### config.mk
export PLATFORM = ihp-sg13g2
export DESIGN_NAME = out_buffer
export DESIGN_NICKNAME = d
export VERILOG_FILES = /design/src/rtl/out_buffer.sv
export SDC_FILE = /design/constraint.sdc
export NUM_CORES = 1
export LEC_CHECK = 0
export ABC_AREA = 1
export BUFFER_PORTS_ARGS = -buffer_cell sg13g2_buf_2
export CAP_MARGIN = 30
export CORE_MARGIN = 35
export CORE_UTILIZATION = 30
export CTS_CLUSTER_DIAMETER = 60
export DETAILED_ROUTE_END_ITERATION = 16
export GPL_TIMING_DRIVEN = 0
export PLACE_DENSITY = 0.52
export REMOVE_ABC_BUFFERS = 1
export SLEW_MARGIN = 0
export SYNTH_ARGS = -nofsm -noshare
export SYNTH_HDL_FRONTEND = slang
export SYNTH_SLANG_ARGS = --single-unit
### constraint.sdc
create_clock -name clk -period 1.5 [get_ports clk]
set_input_delay 0.075 -clock clk [delete_from_list [all_inputs] [get_ports clk]]
set_output_delay 0.075 -clock clk [all_outputs]
set_load 0.005 [all_outputs]
### src/rtl/out_buffer.sv
// Output FIFO between the core's OUT instruction and the I/O controller OUT path.
// Words are drained one at a time with a request/busy handshake and a retry timeout.
module out_buffer #(
  parameter int unsigned DWIDTH = 32,
  parameter int unsigned DEPTH  = 16,
  parameter int unsigned RETRY  = 4
) (
  input  logic                     clk,
  input  logic                     rstn,
  input  logic                     wr_en,
  input  logic [DWIDTH-1:0]        wr_data,
  output logic                     full,
  output logic [$clog2(DEPTH):0]   count,
  output logic                     ovf,
  input  logic                     clr_ovf,
  output logic                     out_req,
  output logic [DWIDTH-1:0]        out_data,
  input  logic                     out_busy
);

  localparam int unsigned AW = $clog2(DEPTH);
  localparam int unsigned CW = AW + 1;
  localparam int unsigned RW = (RETRY > 1) ? $clog2(RETRY) : 1;

  typedef enum logic [1:0] {
    IDLE      = 2'd0,
    REQ       = 2'd1,
    WAIT_BUSY = 2'd2,
    WAIT_DONE = 2'd3
  } state_t;

  state_t              state;
  state_t              state_nxt;
  logic [RW-1:0]       retry_cnt;
  logic [RW-1:0]       retry_nxt;
  logic                pop;
  logic                push;
  logic [CW-1:0]       count_nxt;
  logic [AW-1:0]       rd_ptr;
  logic [AW-1:0]       wr_ptr;
  logic [DWIDTH-1:0]   mem [DEPTH];

  assign push      = wr_en & ~full;
  assign count_nxt = count + CW'(push) - CW'(pop);

  // Drain FSM: state register, retry counter and registered request strobe
  always_ff @(posedge clk) begin
    if (!rstn) begin
      state     <= IDLE;
      retry_cnt <= '0;
      out_req   <= 1'b0;
    end else begin
      state     <= state_nxt;
      retry_cnt <= retry_nxt;
      out_req   <= (state_nxt == REQ);
    end
  end

  // Drain FSM: next-state decode
  always_comb begin
    state_nxt = state;
    case (state)
      IDLE:      if ((count != '0) && !out_busy) state_nxt = REQ;
      REQ:       state_nxt = WAIT_BUSY;
      WAIT_BUSY: begin
        if (out_busy)                          state_nxt = WAIT_DONE;
        else if (retry_cnt == RW'(RETRY - 1))  state_nxt = IDLE;
      end
      WAIT_DONE: if (!out_busy) state_nxt = IDLE;
      default:   state_nxt = IDLE;
    endcase
  end

  // Drain FSM: pop strobe and retry counter update
  always_comb begin
    pop       = 1'b0;
    retry_nxt = retry_cnt;
    case (state)
      REQ:       retry_nxt = '0;
      WAIT_BUSY: begin
        if (!out_busy)
          retry_nxt = (retry_cnt == RW'(RETRY - 1)) ? '0 : retry_cnt + RW'(1);
      end
      WAIT_DONE: pop = ~out_busy;
      default:   ;
    endcase
  end

  // Storage array; contents survive reset, only the pointers are cleared
  always_ff @(posedge clk) begin
    if (push) mem[wr_ptr] <= wr_data;
  end

  // Pointers, occupancy, sticky overflow and the head word offered downstream
  always_ff @(posedge clk) begin
    if (!rstn) begin
      rd_ptr   <= '0;
      wr_ptr   <= '0;
      count    <= '0;
      full     <= 1'b0;
      ovf      <= 1'b0;
      out_data <= '0;
    end else begin
      if (push) wr_ptr <= wr_ptr + AW'(1);
      if (pop)  rd_ptr <= rd_ptr + AW'(1);
      count    <= count_nxt;
      full     <= (count_nxt == CW'(DEPTH));
      ovf      <= (ovf & ~clr_ovf) | (wr_en & full);
      out_data <= mem[rd_ptr];
    end
  end

endmodule

### ihp-sg13g2_excerpts/config.mk
# From ihp-sg13g2/config.mk (excerpt)
# The design's config.mk overrides what is set with ?=.
export DONT_USE_CELLS += \
sg13g2_lgcp_1 \
sg13g2_sighold \
sg13g2_slgcp_1 \
sg13g2_dfrbp_2
export CORE_MARGIN ?= 17.5
export PLACE_DENSITY ?= 0.65
export MIN_ROUTING_LAYER    ?= Metal2
export MAX_ROUTING_LAYER    ?= Metal5
### ihp-sg13g2_excerpts/tech.lef
# From ihp-sg13g2/lef/sg13g2_tech.lef (excerpt)
LAYER Metal2
  TYPE ROUTING ;
  DIRECTION VERTICAL ;
  PITCH 0.48 ;
  WIDTH 0.20 ;
END Metal2
LAYER Metal3
  TYPE ROUTING ;
  DIRECTION HORIZONTAL ;
  PITCH 0.42 ;
  WIDTH 0.20 ;
END Metal3
LAYER Metal4
  TYPE ROUTING ;
  DIRECTION VERTICAL ;
  PITCH 0.48 ;
  WIDTH 0.20 ;
END Metal4
LAYER Metal5
  TYPE ROUTING ;
  DIRECTION HORIZONTAL ;
  PITCH 0.42 ;
  WIDTH 0.20 ;
END Metal5
# From ihp-sg13g2/lef/sg13g2_stdcell.lef (excerpt)
SITE CoreSite
  CLASS CORE ;
  SIZE 0.48 BY 3.78 ;
END CoreSite
### ihp-sg13g2_excerpts/setRC.tcl
# From ihp-sg13g2/setRC.tcl (excerpt)
# Resistance in kohm and capacitance in pF, per um of wire. Final timing uses extracted values instead.
set_layer_rc -layer Metal2 -resistance 2.53519E-03 -capacitance 1.69121E-04
set_layer_rc -layer Metal3 -resistance 1.54329E-03 -capacitance 1.82832E-04
set_layer_rc -layer Metal4 -resistance 6.31424E-04 -capacitance 1.66454E-04
set_layer_rc -layer Metal5 -resistance 6.84051E-04 -capacitance 8.57431E-05
set_wire_rc -signal -resistance 2.07259E-03 -capacitance 1.73072E-04
set_wire_rc -clock -resistance 2.48603E-03 -capacitance 1.44812E-04
### ihp-sg13g2_excerpts/cells.lib
/* Excerpt of the cell library that the flow read, with its values unchanged. It holds, for a
   selection of cell families, the type with the most total area after synthesis (run 1). It also
   covers part of the worst setup path after layout (run 1). Delay tables are given for some arcs of
   that path. Further tables are examples, with their first few index points only. Everything else
   is left out. */
/* ihp-sg13g2/lib/sg13g2_stdcell_typ_1p20V_25C.lib */
library (sg13g2_stdcell_typ_1p20V_25C) {
  delay_model : table_lookup;
  capacitive_load_unit (1,pf);
  leakage_power_unit : "1pW";
  time_unit : "1ns";
  voltage_unit : "1V";
  nom_temperature : 25;
  nom_voltage : 1.2;
  operating_conditions (sg13g2_stdcell_typ_1p20V_25C) {
    process : 1;
    temperature : 25;
    voltage : 1.2;
  }
  lu_table_template (TIMING_DELAY_7x7ds1) {
    variable_1 : input_net_transition;
    variable_2 : total_output_net_capacitance;
  }
  power_lut_template (passive_POWER_7x1ds1) {
    variable_1 : input_transition_time;
  }
  cell (sg13g2_a21oi_1) {
    area : 9.072;
    cell_leakage_power : 114.477;
    pin (Y) {
      direction : "output";
      function : "!((A1*A2)+B1)";
    }
    pin (A1) {
      direction : "input";
      capacitance : 0.00301392;
      rise_capacitance : 0.00298592;
      fall_capacitance : 0.00304192;
    }
    pin (A2) {
      direction : "input";
      capacitance : 0.00304949;
      rise_capacitance : 0.00309582;
      fall_capacitance : 0.00300316;
    }
    pin (B1) {
      direction : "input";
      capacitance : 0.00287829;
      rise_capacitance : 0.0029488;
      fall_capacitance : 0.00280779;
    }
  }
  cell (sg13g2_buf_1) {
    area : 7.2576;
    cell_leakage_power : 110.317;
    pin (X) {
      direction : "output";
      function : "A";
    }
    pin (A) {
      direction : "input";
      capacitance : 0.00226339;
      rise_capacitance : 0.00229273;
      fall_capacitance : 0.00223405;
    }
  }
  cell (sg13g2_buf_2) {
    area : 9.072;
    pin (X) {
      direction : "output";
      function : "A";
      timing () {
        related_pin : "A";
        timing_sense : positive_unate;
        timing_type : combinational;
        cell_fall (TIMING_DELAY_7x7ds1) {
          index_1 ("0.0186, 0.0966, 0.174, 0.3294, 0.6408, 1.263, 2.5074");
          index_2 ("0.001, 0.0468, 0.078, 0.1296, 0.216, 0.36, 0.6");
          values ( \
            "0.0610477, 0.122568, 0.157706, 0.215185, 0.311077, 0.470558, 0.736255", \
            "0.0973287, 0.160149, 0.195372, 0.252816, 0.348678, 0.508213, 0.773823", \
            "0.121182, 0.185907, 0.221283, 0.278717, 0.374545, 0.533945, 0.799671", \
            "0.154834, 0.224317, 0.259635, 0.317004, 0.4127, 0.572011, 0.837483", \
            "0.200369, 0.278554, 0.314848, 0.371552, 0.466412, 0.625818, 0.890958", \
            "0.25536, 0.348347, 0.386094, 0.442896, 0.537948, 0.696205, 0.961124", \
            "0.323575, 0.436744, 0.478766, 0.539276, 0.635419, 0.794093, 1.05872" \
          );
        }
      }
    }
    pin (A) {
      direction : "input";
      capacitance : 0.00261926;
      rise_capacitance : 0.002663;
      fall_capacitance : 0.00257552;
    }
  }
  cell (sg13g2_dfrbpq_1) {
    area : 48.9888;
    cell_leakage_power : 510.516;
    pin (Q) {
      direction : "output";
      function : "IQ";
    }
    pin (CLK) {
      direction : "input";
      capacitance : 0.00276968;
      rise_capacitance : 0.00296935;
      fall_capacitance : 0.00253673;
      internal_power () {
        rise_power (passive_POWER_7x1ds1) {
          index_1 ("0.0186, 0.0966, 0.174");
          values ( \
            "0.0110468, 0.0106605, 0.0106869" \
          );
        }
      }
    }
    pin (D) {
      direction : "input";
      capacitance : 0.00141962;
      rise_capacitance : 0.00140953;
      fall_capacitance : 0.00142972;
    }
    pin (RESET_B) {
      direction : "input";
      capacitance : 0.00508666;
      rise_capacitance : 0.00509659;
      fall_capacitance : 0.00507838;
    }
    ff (IQ,IQN) {
      clear : "RESET_B'";
      clocked_on : "CLK";
      next_state : "D";
    }
  }
  cell (sg13g2_inv_1) {
    area : 5.4432;
    pin (Y) {
      direction : "output";
      function : "!(A)";
      timing () {
        related_pin : "A";
        timing_sense : negative_unate;
        timing_type : combinational;
        cell_rise (TIMING_DELAY_7x7ds1) {
          index_1 ("0.0186, 0.0966, 0.174, 0.3294, 0.6408, 1.263, 2.5074");
          index_2 ("0.001, 0.0234, 0.039, 0.0648, 0.108, 0.18, 0.3");
          values ( \
            "0.0205647, 0.0848969, 0.128137, 0.199515, 0.318905, 0.518173, 0.849492", \
            "0.0398334, 0.127379, 0.172342, 0.243951, 0.363448, 0.563548, 0.894211", \
            "0.0494593, 0.16103, 0.211237, 0.285953, 0.405855, 0.604919, 0.93662", \
            "0.06145, 0.213087, 0.276414, 0.363301, 0.491278, 0.693125, 1.02497", \
            "0.0755205, 0.288689, 0.374069, 0.487653, 0.64212, 0.86334, 1.20383", \
            "0.0904964, 0.386189, 0.508826, 0.663145, 0.869187, 1.1435, 1.52963", \
            "0.103076, 0.507299, 0.680755, 0.904929, 1.19043, 1.56201, 2.05537" \
          );
        }
      }
    }
    pin (A) {
      direction : "input";
      capacitance : 0.00286745;
      rise_capacitance : 0.0029192;
      fall_capacitance : 0.00281571;
    }
  }
  cell (sg13g2_nand2_1) {
    area : 7.2576;
    cell_leakage_power : 81.2456;
    pin (Y) {
      direction : "output";
      function : "!(A*B)";
    }
    pin (A) {
      direction : "input";
      capacitance : 0.00288593;
      rise_capacitance : 0.00292764;
      fall_capacitance : 0.00284422;
    }
    pin (B) {
      direction : "input";
      capacitance : 0.00297812;
      rise_capacitance : 0.00309603;
      fall_capacitance : 0.0028602;
    }
  }
  cell (sg13g2_nor3_1) {
    area : 9.072;
    pin (Y) {
      direction : "output";
      function : "!(A+B+C)";
      timing () {
        related_pin : "A";
        timing_sense : negative_unate;
        timing_type : combinational;
        cell_fall (TIMING_DELAY_7x7ds1) {
          index_1 ("0.0186, 0.0966, 0.174, 0.3294, 0.6408, 1.263, 2.5074");
          index_2 ("0.001, 0.0234, 0.039, 0.0648, 0.108, 0.18, 0.3");
          values ( \
            "0.0278029, 0.0786997, 0.112268, 0.167292, 0.258999, 0.411497, 0.665395", \
            "0.0590057, 0.125673, 0.161481, 0.217407, 0.309087, 0.461483, 0.715203", \
            "0.0774816, 0.161785, 0.203353, 0.263944, 0.358093, 0.510699, 0.764345", \
            "0.102843, 0.216692, 0.26917, 0.342482, 0.448096, 0.60715, 0.861856", \
            "0.136892, 0.296937, 0.368279, 0.46441, 0.595926, 0.780998, 1.05418", \
            "0.17963, 0.408639, 0.510187, 0.642554, 0.821055, 1.05737, 1.38524", \
            "0.229591, 0.550907, 0.699447, 0.892119, 1.14014, 1.46802, 1.89721" \
          );
        }
      }
    }
    pin (A) {
      direction : "input";
      capacitance : 0.00301098;
      rise_capacitance : 0.00297013;
      fall_capacitance : 0.00305182;
    }
    pin (B) {
      direction : "input";
      capacitance : 0.00302226;
      rise_capacitance : 0.00301265;
      fall_capacitance : 0.00303188;
    }
    pin (C) {
      direction : "input";
      capacitance : 0.00289876;
      rise_capacitance : 0.00297618;
      fall_capacitance : 0.00282134;
    }
  }
  cell (sg13g2_o21ai_1) {
    area : 9.072;
    cell_leakage_power : 126.64;
    pin (Y) {
      direction : "output";
      function : "!((A1+A2)*B1)";
    }
    pin (A1) {
      direction : "input";
      capacitance : 0.00337155;
      rise_capacitance : 0.00346418;
      fall_capacitance : 0.00327892;
    }
    pin (A2) {
      direction : "input";
      capacitance : 0.0033406;
      rise_capacitance : 0.00352754;
      fall_capacitance : 0.00315366;
    }
    pin (B1) {
      direction : "input";
      capacitance : 0.00320963;
      rise_capacitance : 0.00329962;
      fall_capacitance : 0.00311964;
    }
  }
}
* Word level (Yosys, flattened, before mapping)
Memories as Yosys holds them, arrays and structs flattened. A register that Yosys moved wholly into a read port is not among the register bits. Cells that the tools add are included.
Storage, ports and cells: register bits after elaboration 20, bits in latches 0, bits in writable memories 512, ROM bits 0, input bits 37, output and inout port bits 40, word-level logic and storage cells 46, memories kept 1
Operators by class: add/subtract/negate cells 5, multipliers 0, divide/modulo/power cells 0, $lt $le $gt $ge 0, equality and inequality tests 7, shifts and indexed selects 0, multiplexer cells 11, bitwise operators 7, reduce and logical (&&, ||, !) cells 7
Memory list:
- mem | words 16, bits a word 32, rd ports 1, clocked after Yosys merged registers in 1, write ports 1, line 41 | logic [DWIDTH-1:0] mem [DEPTH];
Operator list (number):
- $mux 2 | 6
- $add 4x1->4 const B | 2
- $pmux 2 s4 | 1
- $eq 2x2->1 const B | 3
- $add 5x1->5 | 1
- $eq 5x5->1 const B | 1
- $reduce_bool 5->1 | 1
- $sub 5x1->5 | 1
- $eq 2x1->1 const B | 2
- $pmux 2 s2 | 1
- $and 1x1->1 | 3
- $mux 1 | 3
- $not 1->1 | 3
- $add 2x1->2 const B | 1
- $logic_not 1->1 | 2
- $logic_not 2->1 | 1
- $ne 2x2->1 const B | 1
- $reduce_and 2->1 | 1
- $reduce_bool 2->1 | 1
- $logic_and 1x1->1 | 1
- $or 1x1->1 | 1

* Logic depth before layout (Yosys ltp)
Gate-level depths: netlist (run 1).
depth after elaboration 5, gate-level depth with buffers 11

* Least setup slack after synthesis (run 1)
Ideal clock, no wire load.
path type reg-to-reg, start point reg full, end point reg full, data arrival time 0.999 ns, data required time 1.378 ns, slack 0.379 ns, cell stages (with the launch flop) 11, path through dfrbpq_1 nand2b_1 buf_4 nand2_2 xnor2_1 nand2_1 nand2_1 xor2_1 nand2_1 nor2_2 nor2b_2
Between the ends: word-level cells in the longest chain between the ends 5
Ends and longest elaborated chain:
- start, declared | line 12 | output logic full,
- start signal, assigned | line 107 | full <= (count_nxt == CW'(DEPTH));
- $not 1->1 | line 43 | assign push = wr_en & ~full;
- $and 1x1->1 | line 43
- $add 5x1->5 | line 44 | assign count_nxt = count + CW'(push) - CW'(pop);
- $sub 5x1->5 | line 44
- $eq 5x5->1 | line 107
Every way passes these cells. A chain may end at the register's enable or synchronous reset.

* Worst setup path after layout (run 1)
start point in rstn, end point reg rd_ptr[0]
RTL lines:
- start, declared | line 9 | input logic rstn,
- end signal, assigned | line 105 | if (pop) rd_ptr <= rd_ptr + AW'(1);
- end, declared | line 39 | logic [AW-1:0] rd_ptr;
No word-level cell between the ends.

* Use of the excerpt's cells after synthesis (run 1)
Cells by type:
- dfrbpq_1 | number 564, total area 27629.7 sq um
- o21ai_1 | number 557, total area 5053.1 sq um
- nand2_1 | number 577, total area 4187.6 sq um
- a21oi_1 | number 153, total area 1388.0 sq um
- buf_1 | number 138, total area 1001.5 sq um
- buf_2 | number 106, total area 961.6 sq um
- inv_1 | number 63, total area 342.9 sq um
- nor3_1 | number 9, total area 81.6 sq um
- types not in the excerpt (21) | number 606, total area 5683.6 sq um
- total | number 2773, total area 46329.8 sq um

* Cell delays on the worst setup path of the routed design (run 1)
With extracted wires. A load is pins plus wire; the timer also models wire resistance, so a delay can differ from the table's value at that load.
Launch: path type input-to-reg, input arrival 0.0750 ns
Arc by arc:
- dlygate4sd3_1 | pins A -> X, edges fall -> fall, input wire delay 0.0001 ns, slew at the input 0.0001 ns, output load 0.0040 pF, arc delay 0.3592 ns, output arrival 0.4342 ns
- buf_2 | pins A -> X, edges fall -> fall, input wire delay 0.0000 ns, slew at the input 0.0397 ns, output load 0.0358 pF, arc delay 0.1174 ns, output arrival 0.5517 ns
- inv_1 | pins A -> Y, edges fall -> rise, input wire delay 0.0005 ns, slew at the input 0.0670 ns, output load 0.0332 pF, arc delay 0.1385 ns, output arrival 0.6908 ns
- buf_1 | pins A -> X, edges rise -> rise, input wire delay 0.0001 ns, slew at the input 0.1420 ns, output load 0.1001 pF, arc delay 0.3713 ns, output arrival 1.0622 ns
- buf_2 | pins A -> X, edges rise -> rise, input wire delay 0.0007 ns, slew at the input 0.4085 ns, output load 0.0769 pF, arc delay 0.2842 ns, output arrival 1.3471 ns
- buf_1 | pins A -> X, edges rise -> rise, input wire delay 0.0002 ns, slew at the input 0.1640 ns, output load 0.0577 pF, arc delay 0.2635 ns, output arrival 1.6108 ns
- nor3_1 | pins A -> Y, edges rise -> fall, input wire delay 0.0001 ns, slew at the input 0.2393 ns, output load 0.0042 pF, arc delay 0.1020 ns, output arrival 1.7129 ns
At the end point: data arrival time 1.7130 ns, data required time 1.7161 ns, slack 0.0031 ns

==> results.md, run 1 <==
- Run status: complete, but fails checks
- Violated checks: fanout limit
- Kind of capture point of the worst setup path: flip-flop
- Ordered cell list for the critical path: dlygate4sd3_1 > buf_2 > inv_1 > buf_1 > buf_2 > buf_1 > nor3_1
- Relative area change from synthesis to final layout: 31.7%
- Source of the worst register-to-register timing path: full
- Total I/O pin count: 77
- Critical-path cell with the highest stage delay: sg13g2_buf_1
- Vias in the first global route: 21900
- GRT Metal2 Usage: 16.6%
- Worst setup timing slack at the placement stage: -1410 ps
- Starting DRC count in detailed routing: 1268
- PD cells: 695 mW/mm^2
- Number of synthesized register bits: 564
- Final Routed Wirelength: 123000 um
- ANT nets after route: 0
- CP Data Required Time: 1720 ps
- Period Utilization, post-route: 99.8%
- End point of the most critical hold path: mem[15][26]
- Die outline area: 0.214 sq mm
- Std-Cell Rows: 103
- Maximum single-stage delay on the critical path: 370 ps
- Total via count after detailed routing: 21900
- Share of synthesized area occupied by flip-flops and latches: 59.6%
- Width of the chip: 463 um
- Clock sink count: 564
- Part of the total power dissipated in the clock network: 41.4%
- Final clock skew: 13.6 ps
- Num CTS Buffers: 104
- Setup repair after global routing missed its margin: true
- Cell Area, Synth: 0.0463 sq mm
- Total global routing track utilization: 7.32%
- Post-Place Cell Area: 0.0518 sq mm
- Number of diodes: 0
- Switching power: 0.00715 W
- Number of well taps: 0
- Number of warnings reported in the yosys synthesis log: 1
- Metal3 track utilization from global routing: 12.7%
- Reg-to-Reg End: mem[1][26]
- Layer carrying the most global-route usage: Metal2
- Detailed-placement wirelength estimate: 89500 um
- Top library cells by usage in the layout, fill and taps aside: 566 x sg13g2_nand2_1, 564 x sg13g2_tiehi, 560 x sg13g2_dfrbpq_1
- Detailed-route DRC error count: 0
- Slew at the pin closest to its max-slew limit: 436 ps
- Clk pin slew, worst setup/hold paths: 20 ps
- Logic gate share of total power: 5.1%
- Largest net degree at the start of global routing: 17
- Top cell type by total area after synthesis: sg13g2_dfrbpq_1
- Most common cell after layout, fill and taps aside: sg13g2_nand2_1
- WL Metal2: 60900 um
- Worst slew margin relative to its limit: 82.6%
- Metal4 layer wire length in the routed design: 4230 um
- Static leakage: 6130 nW
- Final cell area excluding filler cells: 0.0610 sq mm
- Area share of the largest cell type after synthesis: 59.6%
- Setup_tns: 0 ps
- Share of final-layout standard cells stronger than drive strength 1: 14.3%
- Die height: 463 um
- Final worst path period need: 1500 ps
- Fill cell count: 9457
- Max-fanout violation count: 1
- Highest net fanout along the worst path: 8
- Final layout net count: 3749
- Int Pwr: 0.0352 W
- Instance count along the most critical hold path: 4
- CTS tree: built
- Biggest area contributors in the synthesized netlist: sg13g2_dfrbpq_1 60%, sg13g2_o21ai_1 11%, sg13g2_nand2_1 9.0%
- Post-synth cell types: 29
- CTS H-tree depth: 4
- Kind of start point of the critical path: input pin
- Initial Util: 30.3%
- Startpoint of the lowest-slack hold path: wr_data[26]
- Initial antenna violation count: 0
- Buffers from clock root to sink, at most: 3
- Clock root buffer: sg13g2_buf_16
- Largest vdd supply drop: 21.1 mV
- Post-Synthesis Cells: 2773
- Seq pwr share: 53.5%
- Wire length of the first global-routing pass: 176000 um
- Final setup vio count: 0
- Top_reg_cell synth: sg13g2_dfrbpq_1
- Leftover overflow at the end of global routing: 0
- Global-route track usage on Metal4: 0.299%
- Number of maximum-capacitance constraint violations: 0
- Crit path DAT: 1710 ps
- Reg2Reg Depth: 12
- PortBufs: 76
- Critical path start-end classification: input pin to flip-flop
- Worst-Skew Late Latency: 360 ps
- Number of iterations in the first detailed-routing pass: 5
- Area of the placeable core: 0.153 sq mm
- Final-report hold violation count: 0
- R2R setup slack: 20 ps
- Metal3 wire len: 58300 um
- Worst hold path type: input pin to flip-flop
- Syn_area_per_cell: 16.7 sq um
- Pins over their slew limit: 0
- Final RePlAce weighted congestion: 0.468
- Average wire per cell in the routed design: 32.8 um
- Via/cell ratio: 5.82
- Switching portion of total power: 16.9%
- Peak Freq: 668 MHz
- Final worst-path setup slack: 3.09 ps
- Utilization after layout: 39.9%
[power by group through the flow]
stage	sequential, W	combinational [W]	clock, W
2_1_floorplan	0.0227	0.00138	0
3_3_place_gp	0.0228	0.00197	0
3_5_place_dp	0.0228	0.00199	0
4_1_cts	0.0227	0.00209	0.0176
5_1_grt	0.0228	0.00247	0.0182
6_report	0.0227	0.00217	0.0176
[per-layer routing]
metal / vias up / part of all wire [%]
Metal1: 11200 / -
Metal2: 10300 / 49
Metal3: 469 / 47
Metal4: 8 / 3.4
Metal5: - / 0.0057
[logic make-up after synthesis]
logic type	Yosys count	synth area share [%]
compound gates	772	15.6
xor+xnor	4	0.125
buf+inv	312	5.15
flops	564	59.6
mux	1	0.0392
other cells	1	0.0157
simple gates	1119	19.4
[stage by stage]
| step | cells | power, W | hold slack [ps] |
|---|---|---|---|
| floorplan | 3088 | 0.0241 | 162 |
| global placement | 3164 | 0.0248 | 251 |
| detailed placement | 3541 | 0.0248 | 260 |
| CTS | 3741 | 0.0424 | 50.7 |
| global route | 3767 | 0.0435 | 62.3 |
| finish | 3767 | 0.0424 | 114 |
[sequential cells by signal (all words and copies together), names as in the netlist]
register   count
count          5
full           1
mem          512
out_data      32
out_req        1
ovf            1
rd_ptr         4
retry_cnt      2
state          2
wr_ptr         4
[cell usage after synthesis, drive strengths merged (3+ instances only)]
| cell type | n |
|---|---|
| nand4 | 3 |
| o21ai | 557 |
| nor3 | 11 |
| a22oi | 25 |
| nand2 | 583 |
| nor2b | 4 |
| inv | 64 |
| nand3 | 240 |
| nor2 | 91 |
| nand2b | 184 |
| a21oi | 154 |
| buf | 248 |
| a221oi | 36 |
| dfrbpq | 564 |
[worst max-delay path: cells and delay by family]
| family | cells | cell delay, ps |
|---|---|---|
| buffers and inverters | 6 | 1530 |
| and+or+nand+nor | 1 | 100 |
[cell type report]
type,count,area (sq um),share of cell area [%]
clock inverter,32,218,0.357
clock buffer,129,5630,9.23
multi-input combinational,1896,16500,27.0
sequential,564,27600,45.3
inverter,64,374,0.613
timing repair buffer,518,6560,10.8
tie,564,4090,6.71
[how the worst max path moves through the flow]
stage,startpoint,end,slack (ps),cells past startpoint
after CTS,rd_ptr[0],out_data[0],-4,13
after global placement,rd_ptr[1],out_data[11],-9650,6
after floorplan,rd_ptr[0],out_data[0],-3170,5
after global routing,full,mem[1][26],-70,12
final,rstn,rd_ptr[0],3,7
after detailed placement,rd_ptr[0],out_data[11],-1410,13
[what timing repair did]
| action | CTS | global route |
|---|---|---|
| pin swaps | 19 | 31 |
| hold endpoints to repair | 27 | 0 |
| setup buffers | 26 | 28 |
| hold buffers | 18 | 0 |
| endpoints found under the setup margin | 530 | 291 |
| resized for setup | 374 | 167 |
(Power assumes the default switching activity.)
==> run 2, diff against run 1 <==
Settings changed: CORE_ASPECT_RATIO set to 2, HOLD_SLACK_MARGIN set to 0.1.
==> run 2 against run 1 <==
  * The run ends with fanout limit, setup timing unresolved
  * Core utilization decreased by 1.0 points
  * Critical path depth increased by 5
  * Final cell count is 1.3% lower
  * Register-to-register slack worse by 20 ps
  * Critical endpoint is now out_data[16]
==> results.md, run 2 (synthesis gave the netlist of run 1 again) <==
- Period Utilization, post-route: 100% (+0.52 points)
- Final worst-path setup slack: -4.73 ps (-7.82 ps)
- Final Routed Wirelength: 119000 um (-3.5%)
- Final clock skew: 14.3 ps (+0.700 ps)
- Wire length of the first global-routing pass: 172000 um (-2.6%)
- Worst hold path type: input pin to flip-flop
- Utilization after layout: 38.9% (-1.0 points)
- R2R setup slack: -5 ps (-20 ps)
- Post-route insts no fill: 3718 (-1.3%)
- Final RePlAce weighted congestion: 0.477 (+1.9%)
- Initial Util: 30.3% (-0.048 points)
- Startpoint of the most critical setup path: rd_ptr[0]
- Leftover overflow at the end of global routing: 0 (unchanged)
- Clock sink count: 564 (unchanged)
- Critical path start-end classification: flip-flop to flip-flop
- Kind of start point of the critical path: flip-flop
- Number of well taps: 0 (unchanged)
- Worst-Skew Late Latency: 340 ps (-20 ps)
- Final setup vio count: 2 (+2)
- Die outline area: 0.218 sq mm (+1.6%)
- Total global routing track utilization: 6.98% (-0.34 points)
- Total via count after detailed routing: 21700 (-0.81%)
- Max-fanout violation count: 1 (unchanged)
- Dpl cells: 3549 (+0.23%)
- Pins over their slew limit: 0 (unchanged)
- Initial antenna violation count: 1 (+1)
- Setup repair after global routing missed its margin: true
- Detailed-route DRC error count: 0 (unchanged)
- Design Power: 0.0394 W (-7.1%)
- Worst setup endpoint: out_data[16]
- Peak Freq: 665 MHz (-0.52%)
- Violated checks: fanout limit, setup timing
- Final-report hold violation count: 0 (unchanged)
- Detailed-placement wirelength estimate: 88300 um (-1.3%)
- Slew at the pin closest to its max-slew limit: 459 ps (+22.5 ps)
- Kind of capture point of the worst setup path: flip-flop
- Startpoint of the lowest-slack hold path: wr_data[31]
- Max FFs per register: 512 (unchanged)
- Vias in the first global route: 21600 (-1.5%)
- Clock root buffer: sg13g2_buf_16
- Worst setup timing slack at the placement stage: -1260 ps (+157 ps)
- Total I/O pin count: 77 (unchanged)
- Register with the most flip-flops: mem
- CTS tree: built
- Final worst path period need: 1500 ps (+7.82 ps)
- PortBufs: 76 (unchanged)
- CTS H-tree depth: 4 (unchanged)
- Largest net degree at the start of global routing: 17 (unchanged)
- Buffers from clock root to sink, at most: 3 (unchanged)
- Clk pin slew, worst setup/hold paths: 20 ps (about the same)
- Width of the chip: 348 um (-25%)
- Relative area change from synthesis to final layout: 28.6%
- Number of maximum-capacitance constraint violations: 0 (unchanged)
- Source of the worst register-to-register timing path: rd_ptr[0]
- Largest vdd supply drop: 17.0 mV (-20%)
- Metal3 wire len: 53900 um (-7.5%)
- Share of final-layout standard cells stronger than drive strength 1: 12.8% (-1.5 points)
- Starting DRC count in detailed routing: 1092 (-14%)
- Post-Route Hold Slack: 152 ps (+37.7 ps)
- Worst slew margin relative to its limit: 81.7% (-0.90 points)
- Num CTS Buffers: 90 (-13%)
- Run status: complete, but fails checks
- Highest net fanout along the worst path: 8 (unchanged)
- PD cells: 661 mW/mm^2 (-4.9%)
- Metal4 layer wire length in the routed design: 3710 um (-12%)
- CP Data Required Time: 1690 ps (-30 ps)
- ANT nets after route: 0 (unchanged)
- Reg2Reg Depth: 12 (unchanged)
- Via/cell ratio: 5.85 (+0.50%)
- Std-Cell Rows: 146 (+42%)
- Number of iterations in the first detailed-routing pass: 7 (+2)
- Number of diodes: 0 (unchanged)
- Most common cell after layout, fill and taps aside: sg13g2_nand2_1
- Top library cells by usage in the layout, fill and taps aside: 568 x sg13g2_nand2_1, 564 x sg13g2_tiehi, 559 x sg13g2_dfrbpq_1
- Crit path DAT: 1700 ps (about the same)
- Die height: 626 um (+35%)
- Area of the placeable core: 0.153 sq mm (+0.16%)
- Final layout net count: 3743 (-0.16%)
- WL Metal2: 61400 um (+0.75%)
- Static leakage: 6170 nW (+0.75%)
- Reg-to-Reg End: out_data[16]
- Average wire per cell in the routed design: 32.1 um (-2.2%)
- Biggest regs: mem: 512 flops, out_data: 32 flops, count: 5 flops
==> run 2: worst min-delay path by stage <==
stage	slack (ps)	depth (start not counted)	to
floorplan	160	2	rd_ptr[2]
global placement	250	3	mem[15][14]
detailed placement	250	3	mem[15][14]
CTS	100	4	mem[15][31]
global route	120	4	mem[5][1]
finish	150	4	mem[15][31]
==> run 2: power by group <==
group | total [W] | switching [W] | internal, W
Clock | 0.0145 | 0.00488 | 0.00964
Sequential | 0.0227 | 0.000425 | 0.0222
Combinational | 0.00218 | 0.00125 | 0.000927
==> run 2: cell type report <==
class / instances / area, sq um
sequential: 564 / 27600
timing repair buffer: 526 / 6440
multi-input combinational: 1896 / 16500
clock buffer: 100 / 4510
tie: 564 / 4090
inverter: 64 / 374
clock inverter: 4 / 27.2
fill: 9672 / 93500
==> run 2: worst max-delay path, stage by stage (launching register included) <==
cell and delay [ps]:
sg13g2_dfrbpq_2 220, sg13g2_buf_8 110, sg13g2_buf_16 80, sg13g2_buf_16 70
sg13g2_nor2_2 130, sg13g2_buf_8 140, sg13g2_buf_16 80, sg13g2_buf_16 70
sg13g2_buf_16 70, sg13g2_a221oi_1 80, sg13g2_o21ai_1 60, sg13g2_nand3_1 120
sg13g2_a21oi_2 130
==> run 2: through the flow <==
step                      setup TNS (ps)  cell area [sq um]
after CTS                          -32.2              58500
after global routing                -726              59600
after global placement          -1360580              49100
after detailed placement         -141120              51900
after floorplan                  -315270              48400
final                              -7.17              59600
==> run 2: repair_timing <==
action | 4_1_cts | 5_1_grt
resized for setup | 337 | 145
hold buffers | 32 | 1
hold endpoints to repair | 102 | 2
pin swaps | 23 | 43
endpoints found under the setup margin | 505 | 296
setup buffers | 13 | 26
==> run 2: per-layer routing <==
layer | track usage [%] | vias up | part of all wire [%]
Metal1 | - | 11100 | -
Metal2 | 16.7 | 10200 | 52
Metal3 | 11.6 | 398 | 45
Metal4 | 0.184 | 10 | 3.1
Metal5 | 0 | - | 0.13
==> run 3, diff against run 2 <==
Settings changed: BUFFER_PORTS_ARGS -buffer_cell sg13g2_buf_2 to -buffer_cell sg13g2_buf_1, CORE_MARGIN 35 to unset.
==> run 3 against run 2 <==
  * The flow finishes with violations (fanout limit)
  * Worst hold slack improved by 42 ps
  * Combinational power is 4% lower
  * Flip-flop and latch count unchanged
  * Wire length grew 0.37%
  * Power shrank 0.15%
  * Clock power is essentially flat
==> results.md, run 3 (synthesis gave the netlist of run 1 again) <==
- PortBufs: 76 (unchanged)
- Initial antenna violation count: 0 (-1)
- Post-route insts no fill: 3703 (-0.40%)
- Clk pin slew, worst setup/hold paths: 30 ps (about the same)
- Footprint of the multi-input gates: 0.0165 sq mm (-0.24%)
- Top library cells by usage in the layout, fill and taps aside: 571 x sg13g2_nand2_1, 564 x sg13g2_tiehi, 560 x sg13g2_dfrbpq_1
- Dpl cells: 3552 (+0.085%)
- Crit path DAT: 1670 ps (-30 ps)
- Switching power: 0.00652 W (-0.60%)
- Final-report hold violation count: 0 (unchanged)
- Number of maximum-capacitance constraint violations: 0 (unchanged)
- CTS H-tree depth: 4 (unchanged)
- Average wire per cell in the routed design: 32.3 um (+0.78%)
- Fill cell count: 9714 (+0.43%)
- Worst slew margin relative to its limit: 82.3% (+0.59 points)
- Buffers from clock root to sink, at most: 3 (unchanged)
- Peak Freq: 679 MHz (+2.1%)
- Clock sink count: 564 (unchanged)
- Clock root buffer: sg13g2_buf_16
- Seq pwr share: 57.6% (about the same)
- Highest net fanout along the worst path: 6 (-2)
- Vias in the first global route: 21700 (+0.35%)
- Instance count along the most critical hold path: 4 (unchanged)
- Post-Route Hold Slack: 194 ps (+41.9 ps)
- Number of diodes: 0 (unchanged)
- Relative area change from synthesis to final layout: 27.3%
- Violated checks: fanout limit
- Register with the most flip-flops: mem
- Final layout net count: 3729 (-0.37%)
- Max-fanout violation count: 1 (unchanged)
- Biggest regs: mem: 512 flops, out_data: 32 flops, count: 5 flops
- Leftover overflow at the end of global routing: 0 (unchanged)
- Width of the chip: 313 um (-10%)
- Part of the total power dissipated in the clock network: 37.0% (about the same)
- Worst hold path type: input pin to flip-flop
- Static leakage: 6190 nW (+0.31%)
- Final setup vio count: 0 (-2)
- Pins over their slew limit: 0 (unchanged)
- Run status: complete, but fails checks
- Die height: 591 um (-5.6%)
- Area of the placeable core: 0.153 sq mm (unchanged)
- ANT nets after route: 0 (unchanged)
- Kind of start point of the critical path: flip-flop
- Setup repair after global routing missed its margin: true
- Int Pwr: 0.0328 W (about the same)
- CP Data Required Time: 1700 ps (about the same)
- Total via count after detailed routing: 21700 (-0.15%)
- Most common cell after layout, fill and taps aside: sg13g2_nand2_1
- Final worst path period need: 1470 ps (-31.6 ps)
- Total I/O pin count: 77 (unchanged)
- Kind of capture point of the worst setup path: flip-flop
- Std-Cell Rows: 146 (unchanged)
- Logic gate share of total power: 5.3% (-0.2 points)
- Detailed-route DRC error count: 0 (unchanged)
- Period Utilization, post-route: 98.2% (-2.1 points)
- Initial Util: 30.3% (unchanged)
- Final Routed Wirelength: 120000 um (+0.37%)
- Switching portion of total power: 16.6% (-0.075 points)
- Number of well taps: 0 (unchanged)
- Sequential cell area: 0.0276 sq mm (about the same)
- Utilization after layout: 38.5% (-0.41 points)
- Worst-Skew Late Latency: 340 ps (about the same)
- Post-Place Cell Area: 0.0518 sq mm (-0.22%)
- Detailed-placement wirelength estimate: 88300 um (about the same)
- Num CTS Buffers: 90 (unchanged)
- Via/cell ratio: 5.86 (+0.26%)
- Max FFs per register: 512 (unchanged)
- Final clock skew: 17.8 ps (+3.50 ps)
- Starting DRC count in detailed routing: 1119 (+2.5%)
- CTS tree: built
- Final cell area excluding filler cells: 0.0590 sq mm (-1.1%)
- Number of iterations in the first detailed-routing pass: 5 (-2)
- Largest vdd supply drop: 21.5 mV (+26%)
- PD cells: 667 mW/mm^2 (+0.92%)
- Critical path start-end classification: flip-flop to flip-flop
- Slew at the pin closest to its max-slew limit: 444 ps (-14.7 ps)
- Final RePlAce weighted congestion: 0.456 (-4.4%)
- Share of final-layout standard cells stronger than drive strength 1: 10.2% (-2.6 points)
- Total global routing track utilization: 8.35% (+1.4 points)
- Reg2Reg Depth: 13 (+1)
- Die outline area: 0.185 sq mm (-15%)
- Wire length of the first global-routing pass: 172000 um (+0.53%)
- Largest net degree at the start of global routing: 17 (unchanged)
[run 3: cell types whose count changed in the layout (fill, tap and decap cells not counted), moves of 6 or more]
cell            change
sg13g2_a21oi_2      -6
sg13g2_buf_1       +77
sg13g2_a21oi_1      +6
sg13g2_buf_4       -14
sg13g2_buf_8        -9
sg13g2_buf_2       -63
[run 3: per-layer routing]
layer / wire length [um] / vias up / global-route usage [%]
Metal1: - / 11100 / -
Metal5: 51 / - / 0
Metal2: 61600 / 10200 / 19.8
Metal4: 4100 / 5 / 0.331
Metal3: 53900 / 445 / 13.8
[run 3: worst paths after layout]
check / start / to / slack (ps)
hold reg to reg: mem[8][20] / mem[8][20] / 280
setup / recovery: rd_ptr[1] / out_data[16] / 30
setup reg to reg: rd_ptr[1] / out_data[16] / 30
hold / removal: wr_data[19] / mem[0][19] / 190
[run 3: power by group through the flow]
stage | clock network (W) | registers, W | logic, W
after CTS | 0.0147 | 0.0227 | 0.00206
after global placement | 0 | 0.0228 | 0.00192
after detailed placement | 0 | 0.0228 | 0.00195
final | 0.0146 | 0.0227 | 0.00209
after global routing | 0.0152 | 0.0228 | 0.00239
after floorplan | 0 | 0.0227 | 0.00138
[run 3: worst max-delay path, stage by stage (launching register included)]
cell	delay (ps)
sg13g2_dfrbpq_2	200
sg13g2_inv_4	60
sg13g2_buf_16	90
sg13g2_buf_16	70
sg13g2_buf_16	70
sg13g2_nor2_2	90
sg13g2_buf_8	100
sg13g2_buf_16	80
sg13g2_buf_16	80
sg13g2_buf_16	70
sg13g2_a221oi_1	70
sg13g2_o21ai_1	70
sg13g2_nand3_1	180
sg13g2_a21oi_2	130
[run 3: cell type report]
cell class,count,area share (%)
Sequential cell,564,46.9
Tie cell,564,6.94
Timing Repair Buffer,512,9.89
Clock buffer,101,7.70
Clock inverter,2,0.0215
Multi-Input combinational cell,1896,27.9
Inverter,64,0.649
[run 3: what timing repair did]
| item | CTS | global route |
|---|---|---|
| cloned | 0 | 0 |
| setup buffers | 16 | 14 |
| endpoints found under the setup margin | 488 | 289 |
| hold buffers | 31 | 1 |
| gates resized for setup | 303 | 124 |
| hold endpoints to repair | 217 | 1 |
| pin swaps | 25 | 30 |
[run 3: stage by stage]
stage | setup TNS [ps] | power (W) | setup WS, ps
finish | 0 | 0.0393 | 26.8
global route | -60.2 | 0.0404 | -22.5
CTS | -88.8 | 0.0394 | -39.3
detailed placement | -128940 | 0.0248 | -1320
global placement | -1336390 | 0.0247 | -9630
floorplan | -315270 | 0.0241 | -3170
